`src/rtl/except_ctrl_pkg.sv`:
```
// Shared core definitions for the commit-stage exception sequencer:
// ecode constants, sequencer states and the commit-slot bundle.
package except_ctrl_pkg;

   localparam logic [5:0] EC_INT  = 6'h00;
   localparam logic [5:0] EC_PIL  = 6'h01;
   localparam logic [5:0] EC_PIS  = 6'h02;
   localparam logic [5:0] EC_PIF  = 6'h03;
   localparam logic [5:0] EC_PME  = 6'h04;
   localparam logic [5:0] EC_PPI  = 6'h07;
   localparam logic [5:0] EC_ADEF = 6'h08;
   localparam logic [5:0] EC_ALE  = 6'h09;
   localparam logic [5:0] EC_SYS  = 6'h0B;
   localparam logic [5:0] EC_BRK  = 6'h0C;
   localparam logic [5:0] EC_INE  = 6'h0D;
   localparam logic [5:0] EC_IPE  = 6'h0E;

   typedef enum logic [1:0] {
      IDLE,
      FLUSH,
      REDIRECT
   } state_t;

   typedef struct packed {
      logic        valid;
      logic        except;
      logic        ertn;
      logic [5:0]  ecode;
      logic [31:0] pc;
   } commit_slot_t;

   function automatic commit_slot_t mk_slot(
      input logic        valid,
      input logic        except,
      input logic        ertn,
      input logic [5:0]  ecode,
      input logic [31:0] pc
   );
      commit_slot_t s;
      s.valid  = valid;
      s.except = except;
      s.ertn   = ertn;
      s.ecode  = ecode;
      s.pc     = pc;
      return s;
   endfunction

endpackage

```
`src/rtl/except_ctrl_if.sv`:
```
// Front-end redirect handshake between the exception sequencer
// (master) and the instruction fetch unit (slave).
interface except_ctrl_if;

   logic        redirect_valid;
   logic [31:0] redirect_pc;
   logic        redirect_ready;

   modport master (
      output redirect_valid,
      output redirect_pc,
      input  redirect_ready
   );

   modport slave (
      input  redirect_valid,
      input  redirect_pc,
      output redirect_ready
   );

endinterface

```
`src/rtl/except_ctrl_sel.sv`:
```
// Priority picker over the two commit slots plus the interrupt:
// oldest slot first, interrupt beats slot 0, exception beats ertn.
module except_sel
   import except_ctrl_pkg::*;
#(
   parameter logic [5:0] ECODE_INT = 6'h00
) (
   input  commit_slot_t slot0,
   input  commit_slot_t slot1,
   input  logic         int_req,
   output logic         hit,
   output logic         is_ertn,
   output logic [5:0]   ecode,
   output logic [31:0]  pc
);

   // Walk the candidates oldest-first; the first match wins.
   always_comb begin
      hit     = 1'b0;
      is_ertn = 1'b0;
      ecode   = '0;
      pc      = '0;
      if (slot0.valid && int_req) begin
         hit   = 1'b1;
         ecode = ECODE_INT;
         pc    = slot0.pc;
      end else if (slot0.valid && slot0.except) begin
         hit   = 1'b1;
         ecode = slot0.ecode;
         pc    = slot0.pc;
      end else if (slot0.valid && slot0.ertn) begin
         hit     = 1'b1;
         is_ertn = 1'b1;
         pc      = slot0.pc;
      end else if (slot1.valid && slot1.except) begin
         hit   = 1'b1;
         ecode = slot1.ecode;
         pc    = slot1.pc;
      end else if (slot1.valid && slot1.ertn) begin
         hit     = 1'b1;
         is_ertn = 1'b1;
         pc      = slot1.pc;
      end
   end

endmodule

```
`src/rtl/except_ctrl.sv`:
```
// Commit-stage exception / ERTN sequencer: capture strobe, timed
// flush, then one redirect to EENTRY (exception) or ERA (ERTN).
module except_ctrl
   import except_ctrl_pkg::*;
#(
   parameter int unsigned FLUSH_CYCLES = 2,
   parameter logic [5:0]  ECODE_INT    = 6'h00
) (
   input  logic          clk,
   input  logic          rst_n,
   input  logic [1:0]    commit_valid,
   input  logic [1:0]    commit_except,
   input  logic [1:0]    commit_ertn,
   input  logic [5:0]    commit_ecode0,
   input  logic [5:0]    commit_ecode1,
   input  logic [31:0]   commit_pc0,
   input  logic [31:0]   commit_pc1,
   input  logic          int_req,
   input  logic [31:0]   eentry,
   input  logic [31:0]   era,
   output logic          except_en,
   output logic [31:0]   except_PC,
   output logic [5:0]    except_ecode,
   output logic          ertn_en,
   output logic          flush,
   output logic          commit_stall,
   except_ctrl_if.master rif
);

   localparam logic [3:0] FC = 4'(FLUSH_CYCLES);

   state_t       state;
   state_t       nstate;
   logic [3:0]   cnt;
   logic [31:0]  target;
   logic         ev_ertn;
   logic         accept;
   commit_slot_t slot0;
   commit_slot_t slot1;
   logic         sel_hit;
   logic         sel_ertn;
   logic [5:0]   sel_ecode;
   logic [31:0]  sel_pc;

   assign slot0 = mk_slot(commit_valid[0], commit_except[0],
                          commit_ertn[0], commit_ecode0, commit_pc0);
   assign slot1 = mk_slot(commit_valid[1], commit_except[1],
                          commit_ertn[1], commit_ecode1, commit_pc1);

   except_sel #(
      .ECODE_INT (ECODE_INT)
   ) u_sel (
      .slot0   (slot0),
      .slot1   (slot1),
      .int_req (int_req),
      .hit     (sel_hit),
      .is_ertn (sel_ertn),
      .ecode   (sel_ecode),
      .pc      (sel_pc)
   );

   // Commit inputs only matter while idle.
   assign accept = (state == IDLE) && sel_hit;

   // State register.
   always_ff @(posedge clk or negedge rst_n) begin
      if (!rst_n) state <= IDLE;
      else        state <= nstate;
   end

   // Next state: idle -> flush countdown -> redirect handshake.
   always_comb begin
      nstate = state;
      case (state)
         IDLE:     if (sel_hit) nstate = FLUSH;
         FLUSH:    if (cnt <= 4'd1) nstate = REDIRECT;
         REDIRECT: if (rif.redirect_ready) nstate = IDLE;
         default:  nstate = IDLE;
      endcase
   end

   // Registered strobes, captured event data and flush counter.
   always_ff @(posedge clk or negedge rst_n) begin
      if (!rst_n) begin
         except_en    <= 1'b0;
         ertn_en      <= 1'b0;
         except_PC    <= '0;
         except_ecode <= '0;
         target       <= '0;
         ev_ertn      <= 1'b0;
         cnt          <= '0;
      end else begin
         except_en <= accept && !sel_ertn;
         ertn_en   <= accept && sel_ertn;
         if (accept) begin
            ev_ertn <= sel_ertn;
            cnt     <= FC;
            if (!sel_ertn) begin
               except_PC    <= sel_pc;
               except_ecode <= sel_ecode;
               target       <= eentry;
            end
         end else if (state == FLUSH && cnt != 4'd0) begin
            cnt <= cnt - 4'd1;
         end
      end
   end

   // Outputs decoded from state; ERTN targets the live ERA value.
   always_comb begin
      flush              = (state == FLUSH);
      commit_stall       = (state != IDLE);
      rif.redirect_valid = (state == REDIRECT);
      rif.redirect_pc    = '0;
      if (state == REDIRECT)
         rif.redirect_pc = ev_ertn ? era : target;
   end

endmodule

```
`src/flat_wrapper.sv`:
```
// flat-port wrapper written by rule: the top's interface ports become plain ports
module except_ctrl_flat import except_ctrl_pkg::*;
#(
   parameter int unsigned FLUSH_CYCLES = 2,
   parameter logic [5:0]  ECODE_INT    = 6'h00
)
  (clk, rst_n, commit_valid, commit_except, commit_ertn, commit_ecode0, commit_ecode1, commit_pc0, commit_pc1, int_req, eentry, era, except_en, except_PC, except_ecode, ertn_en, flush, commit_stall, rif_redirect_valid, rif_redirect_pc, rif_redirect_ready);
  except_ctrl_if rif_i ();
  input  logic clk;
  input  logic rst_n;
  input  logic [1:0] commit_valid;
  input  logic [1:0] commit_except;
  input  logic [1:0] commit_ertn;
  input  logic [5:0] commit_ecode0;
  input  logic [5:0] commit_ecode1;
  input  logic [31:0] commit_pc0;
  input  logic [31:0] commit_pc1;
  input  logic int_req;
  input  logic [31:0] eentry;
  input  logic [31:0] era;
  output logic except_en;
  output logic [31:0] except_PC;
  output logic [5:0] except_ecode;
  output logic ertn_en;
  output logic flush;
  output logic commit_stall;
  output wire logic [$bits(rif_i.redirect_valid)-1:0] rif_redirect_valid;
  output wire logic [$bits(rif_i.redirect_pc)-1:0] rif_redirect_pc;
  input wire logic [$bits(rif_i.redirect_ready)-1:0] rif_redirect_ready;
  assign rif_redirect_valid = rif_i.redirect_valid;
  assign rif_redirect_pc = rif_i.redirect_pc;
  assign rif_i.redirect_ready = rif_redirect_ready;
  except_ctrl #(.FLUSH_CYCLES(FLUSH_CYCLES), .ECODE_INT(ECODE_INT)) u_core (.clk(clk), .rst_n(rst_n), .commit_valid(commit_valid), .commit_except(commit_except), .commit_ertn(commit_ertn), .commit_ecode0(commit_ecode0), .commit_ecode1(commit_ecode1), .commit_pc0(commit_pc0), .commit_pc1(commit_pc1), .int_req(int_req), .eentry(eentry), .era(era), .except_en(except_en), .except_PC(except_PC), .except_ecode(except_ecode), .ertn_en(ertn_en), .flush(flush), .commit_stall(commit_stall), .rif(rif_i));
endmodule
```
`config.mk`:
```
export PLATFORM = ihp-sg13g2
export DESIGN_NAME = except_ctrl_flat
export DESIGN_NICKNAME = d
export VERILOG_FILES = /design/src/rtl/except_ctrl_pkg.sv /design/src/rtl/except_ctrl_if.sv /design/src/rtl/except_ctrl_sel.sv /design/src/rtl/except_ctrl.sv /design/src/flat_wrapper.sv
export SDC_FILE = /design/constraint.sdc
export NUM_CORES = 1
export LEC_CHECK = 0
export BUFFER_PORTS_ARGS = -buffer_cell sg13g2_buf_2
export CORE_ASPECT_RATIO = 1.1
export CORE_MARGIN = 22
export CORE_UTILIZATION = 44
export CTS_CLUSTER_SIZE = 5
export DETAILED_ROUTE_END_ITERATION = 8
export HOLD_SLACK_MARGIN = 0.05
export PLACE_DENSITY = 0.8
export SYNTH_ARGS = -nofsm -noshare
export SYNTH_HDL_FRONTEND = slang
export SYNTH_SLANG_ARGS = --single-unit
```
`constraint.sdc`:
```
create_clock -name clk -period 1 [get_ports clk]
set_input_delay 0.05 -clock clk [delete_from_list [all_inputs] [get_ports clk]]
set_output_delay 0.05 -clock clk [all_outputs]
set_load 0.005 [all_outputs]
```
==> results.md, run 1 <==
- Status: finished with violations
- Failing checks: fanout limit, setup timing
- Slew HR: 0.881
- Vias per cell: 5.66
- Final HPWL DP: 17.8 mm
- Metal3 wire len: 10.2 mm
- Register clock-pin slew on the reported worst setup and hold paths: 30 ps
- Cell Rows: 37
- Design area: 13100 um^2
- CP arrival: 1030 ps
- DR DRC count: 0
- Pwr dens: 1190 nW/um^2
- Fill cells: 688
- Static Leak: 465 nW
- IO Pins: 225
- Max Slew Vio Count: 0
- Most frequent cells in the layout: 236 x buf_2, 98 x mux2_1, 79 x dfrbpq_1, 76 x dlygate4sd3_1, 72 x nand2_1
- Tot Pwr: 15.6 mW
- Die width: 173 um
- Routability cong.: 0.614
- Syn avg cell area: 18.7 um^2
- Sink Count: 79
- Synthesized Nets: 582
- H-tree levels: 4
- Critical Path, Cell by Cell: buf_2, nand2b_2, buf_8, buf_8, a21oi_2, buf_2
- Global-route wire length before repair: 35.7 mm
- Avg WL per Cell: 31.2 um
- Peak VDD IR: 24100 uV
- CTS max path bufs: 2
- Seq/Total Area, Yosys: 0.479
- Fmax: 922 MHz
- Routed Antenna Nets: 0
- Initial Utilization: 0.449
- Min-delay worst type: in -> reg
- Number of max-cap violations: 0
- Setup TNS: -3550 ps
- Setup ws final: -84.9 ps
- Crit Path Class: reg -> out
- Placed cell area: 10300 um^2
- I/O Buffers: 224
- Final setup fails: 97
- N_diodes: 0
- Initial antenna violation count: 0
- WHS: 81.9 ps
- Slowest-stage cell, CP: dfrbpq_1
- Synth cell types: 26
- Share of cells above drive strength 1: 0.417
- Worst Max-Slew Pin Slew: 298 ps
- Core area: 18000 um^2
- Tapcells: 0
- Total grt overflow: 0
- Die area: 32200 um^2
- Drt pass-1 iters: 4
- Metal4 WL post-DR: 1.03 mm
- Max-fanout violation count: 1
- GRT Total Usage: 0.101
- Worst Skew: 3.11 ps
- Worst Path Max Fanout: 6
- Worst skew pair latency: 290 ps
- RSZ-0062 raised after global routing: yes
- Fin nets: 952
- CP peak stage delay: 180 ps
- Commonest non-fill, non-tap cell in the layout: buf_2
- Synth Instances: 432
- CTS tree: built
- Die Span Y: 186 um
- Vias in the first global route: 4718
- Ys flop type: dfrbpq_1
- CTS buffer count: 17
- Wl on Metal2: 13.8 mm
- Endpoint type of the worst setup path: output port
- Ys Warns: 1
- Post-Syn Area: 8070 um^2
- Worst setup SP type: register
- Final wirelength: 25.0 mm
- Root Driver: buf_8
- Pin count of the biggest net entering global routing: 17
- DR vias: 4531
- Critical Path RT: 950 ps
- Synth-to-layout area growth: 62.4%
- Fin crit share: 1.08
- Min Tclk post-route: 1080 ps
- #FFs+latches synth: 79
- Iter 0 DRT Violations: 315
- Final hold vios: 0
==> cells in the mapped netlist (2+ instances only) <==
| cell | n | area share |
|---|---|---|
| mux2_1 | 98 | 0.22 |
| dfrbpq_1 | 79 | 0.48 |
| nand2_1 | 72 | 0.065 |
| a21oi_1 | 43 | 0.048 |
| inv_1 | 36 | 0.024 |
| nor2_1 | 35 | 0.031 |
| buf_1 | 12 | 0.011 |
| buf_16 | 7 | 0.039 |
| buf_8 | 7 | 0.020 |
| nand3_1 | 6 | 0.0067 |
| o21ai_1 | 6 | 0.0067 |
| mux2_2 | 5 | 0.012 |
| buf_2 | 4 | 0.0045 |
| and2_1 | 3 | 0.0034 |
| buf_4 | 3 | 0.0054 |
| nand2b_1 | 3 | 0.0034 |
| a21o_1 | 2 | 0.0031 |
| nor2b_1 | 2 | 0.0022 |
| or2_1 | 2 | 0.0022 |
==> per-stage QoR <==
step                      worst slack [ps]  utilization  cells
after detailed placement              -113        0.570    696
final                                -84.9        0.729    801
after global routing                  -164        0.729    801
after floorplan                       52.6            -    432
after global placement               -52.3        0.569    694
after CTS                             -156        0.713    798
==> power breakdown <==
| part | internal, mW | switching, mW |
|---|---|---|
| Sequential | 6.26 | 0.529 |
| Combinational | 3.27 | 2.10 |
| Clock | 2.39 | 1.00 |
==> cell families after synthesis <==
group,count (synthesis),synth area share
multiplexers,103,0.233
buffers and inverters,69,0.105
AND/OR/NAND/NOR,127,0.120
AO/OA/AOI/OAI,54,0.0631
flip-flops,79,0.479
==> layout make-up <==
class                   count  area (um^2)  area share
inverters                  36          210      0.0161
repair buffers            384         4740       0.361
multi-input cells         284         3540       0.270
flip-flops and latches     79         3870       0.295
clock buffers              17          749      0.0572
clock inverters             1         5.44    0.000415
==> metal layers <==
layer	part of all wire	vias up	track usage
Metal1	-	2230	-
Metal2	0.55	2141	0.274
Metal3	0.41	158	0.145
Metal4	0.041	2	0.00463
Metal5	0.00028	-	0
==> final timing paths <==
check	startpoint	to	depth (start not counted)	slack [ps]
hold / removal	commit_pc0[24]	u_core.except_PC[24]$_DFFE_PN0P_	3	80
max in group asynchronous	rst_n	u_core.except_ecode[2]$_DFFE_PN0P_	5	170
setup / recovery	u_core.state[0]$_DFFE_PN0P_	rif_redirect_pc[12]	6	-80
hold reg to reg	u_core.cnt[3]$_DFFE_PN0P_	u_core.cnt[3]$_DFFE_PN0P_	2	310
setup reg to reg	u_core.state[0]$_DFFE_PN0P_	u_core.except_PC[2]$_DFFE_PN0P_	6	-50
min in group asynchronous	rst_n	u_core.except_PC[2]$_DFFE_PN0P_	2	320
==> registers in the layout, summed over array words and instances (netlist names) <==
signal and count:
u_core.cnt 4, u_core.ertn_en 1, u_core.ev_ertn 1, u_core.except_PC 32, u_core.except_en 1, u_core.state 2, u_core.target 32, u_core.except_ecode 6
==> worst max-delay path, delay by kind of cell (launching register included) <==
family	cells	cell delay (ps)
AOI/OAI and AO/OA	1	60
buffers and inverters	4	360
DFF	1	180
and+or+nand+nor	1	130
==> timing repair <==
action / CTS / global route
hold buffers: 76 / 1
pin swaps: 1 / 3
endpoints found under the setup margin: 40 / 106
endpoints found under the hold margin: 70 / 1
gates resized for setup: 64 / 29
cloned: 0 / 0
setup buffers: 8 / 2
No activity file was read; power rests on OpenSTA's default activity.
==> run 2, diff against run 1 <==
--- a/config.mk
+++ b/config.mk
@@ -13,6 +13,7 @@
 export DETAILED_ROUTE_END_ITERATION = 8
 export HOLD_SLACK_MARGIN = 0.05
 export PLACE_DENSITY = 0.8
+export SETUP_SLACK_MARGIN = 0.3
 export SYNTH_ARGS = -nofsm -noshare
 export SYNTH_HDL_FRONTEND = slang
 export SYNTH_SLANG_ARGS = --single-unit
==> run 2 against run 1 <==
Effect of this change: the flow finishes with violations (hold timing, fanout limit, setup timing); routed wire length decreased by 2.7%; sequential cell count unchanged; die area unchanged; first-iteration DRC count decreased by 16%; register-to-register slack improved by 70 ps; critical endpoint is now rif_redirect_pc[22]; largest power group unchanged; highest routed layer is now Metal4.
==> results.md, run 2 (synthesis gave the netlist of run 1 again) <==
- Die width: 173 um
- Fin nets: 948
- Tot Pwr: 16.2 mW
- Cell mode on critical path: buf_8
- Final HPWL DP: 17.0 mm
- Critical Path, Cell by Cell: buf_8, buf_8, nand2_1, a21oi_2, buf_2
- Min-delay worst type: in -> reg
- Initial Utilization: 0.449
- Iter 0 DRT Violations: 265
- R2R Path Start: u_core.state[1]$_DFFE_PN0P_
- DR DRC count: 0
- DR vias: 4435
- Peak VDD IR: 16600 uV
- Final setup fails: 1
- Max-fanout violation count: 1
- Fmax: 956 MHz
- CTS buffer count: 17
- CP peak stage delay: 210 ps
- Tapcells: 0
- Largest registers: u_core.except_PC (32), u_core.target (32), u_core.except_ecode (6)
- Cell Rows: 37
- CTS max path bufs: 2
- N_diodes: 0
- Total grt overflow: 0
- Number of max-cap violations: 0
- Crit path launch: u_core.ev_ertn$_DFFE_PN0P_
- Register clock-pin slew on the reported worst setup and hold paths: 30 ps
- Slew HR: 0.875
- Status: finished with violations
- Core area: 18000 um^2
- Pwr dens: 1210 nW/um^2
- Worst Skew: 9.07 ps
- Failing checks: hold timing, fanout limit, setup timing
- DP Worst Slack: -82.0 ps
- Worst Max-Slew Pin Slew: 313 ps
- Final hold vios: 1
- IO Pins: 225
- Final wirelength: 24.3 mm
- Fin crit share: 1.05
- Initial antenna violation count: 0
- R2R depth: 6
- Min Tclk post-route: 1050 ps
- Critical Path RT: 950 ps
- Most frequent cells in the layout: 240 x buf_2, 98 x mux2_1, 76 x dfrbpq_1, 70 x dlygate4sd3_1, 43 x nand2_1
- Sink Count: 79
- Commonest non-fill, non-tap cell in the layout: buf_2
- Root Driver: buf_8
- RSZ-0062 raised after global routing: yes
- Routed Antenna Nets: 0
- Crit Path Class: reg -> out
- Drt pass-1 iters: 4
- Pin count of the biggest net entering global routing: 17
- Reg2reg setup slack: 20 ps
- GRT Total Usage: 0.0977
- Vias in the first global route: 4643
- Setup ws final: -46.2 ps
- CP arrival: 1000 ps
- Worst skew pair latency: 290 ps
- Max Slew Vio Count: 0
- Avg WL per Cell: 30.0 um
- Crit Reg-Reg Endpoint: u_core.target[10]$_DFFE_PN0P_
- Fin util: 0.747
- Worst Path Max Fanout: 6
- Routability cong.: 0.614
- Placed insts: 688
- Endpoint type of the worst setup path: output port
- I/O Buffers: 224
- Critical Path End: rif_redirect_pc[22]
- Die Span Y: 186 um
- Global-route wire length before repair: 34.5 mm
- Static Leak: 449 nW
- Worst setup SP type: register
- Share of cells above drive strength 1: 0.465
- Die area: 32200 um^2
- Slowest-stage cell, CP: dfrbpq_2
- Vias per cell: 5.47
- H-tree levels: 4
- Final std cells w/o fill: 811
- WHS: -12.3 ps
- CTS tree: built
- Synth-to-layout area growth: 66.4%
- Hold buffers post-CTS: 70
==> run 2: worst min path at each step <==
| stage | slack, ps | to | from | cells past startpoint |
|---|---|---|---|---|
| floorplan | 130 | u_core.state[1]$_DFFE_PN0P_ | rif_redirect_ready | 1 |
| global placement | 210 | u_core.state[1]$_DFFE_PN0P_ | rif_redirect_ready | 2 |
| detailed placement | 210 | u_core.state[1]$_DFFE_PN0P_ | rif_redirect_ready | 2 |
| CTS | -30 | u_core.ertn_en$_DFF_PN0_ | commit_valid[0] | 2 |
| global route | -20 | u_core.ertn_en$_DFF_PN0_ | commit_valid[0] | 2 |
| finish | -10 | u_core.ertn_en$_DFF_PN0_ | commit_valid[0] | 2 |
==> run 2: where the power goes <==
part | switching (mW) | internal [mW]
clock | 1.02 | 2.55
sequential | 0.554 | 6.27
combinational | 2.20 | 3.63
total | 3.77 | 12.5
==> run 2: area by class of cell <==
class | instances | area, um^2
sequential | 79 | 3880
clock buffer | 31 | 851
multi-input combinational | 284 | 3650
inverter | 36 | 214
fill | 687 | 4560
timing repair buffer | 380 | 4840
clock inverter | 1 | 5.44
==> run 2: critical path: cells and delay by family, from the launching register on <==
family                 cells  cell delay, ps
AO/OA/AOI/OAI              1             100
flip-flops                 1             210
buffers and inverters      3             290
AND/OR/NAND/NOR            1              90
==> run 2: what timing repair did <==
action / in CTS / in global routing
endpoints found under the setup margin: 112 / 114
gates cloned: 0 / 0
setup buffers: 14 / 7
pin swaps: 7 / 5
hold endpoints to repair: 68 / 1
resized for setup: 93 / 61
==> run 2: stage by stage <==
stage          hold WS, ps  instance area, um^2  setup TNS [ps]
6_report             -12.3                13400           -46.2
5_1_grt              -22.1                13400           -1490
4_1_cts              -30.9                13000               0
3_5_place_dp           209                10200           -2880
3_3_place_gp           206                10200           -1120
2_1_floorplan          132                 8150               0
==> run 2: routing by layer <==
layer / wire length, um / part of all wire / global-route usage / up-vias
Metal3: 9840 / 0.40 / 0.142 / 101
Metal5: 0 / 0 / 0 / -
Metal1: - / - / - / 2234
Metal4: 604 / 0.025 / 0.00217 / 0
Metal2: 13900 / 0.57 / 0.265 / 2100
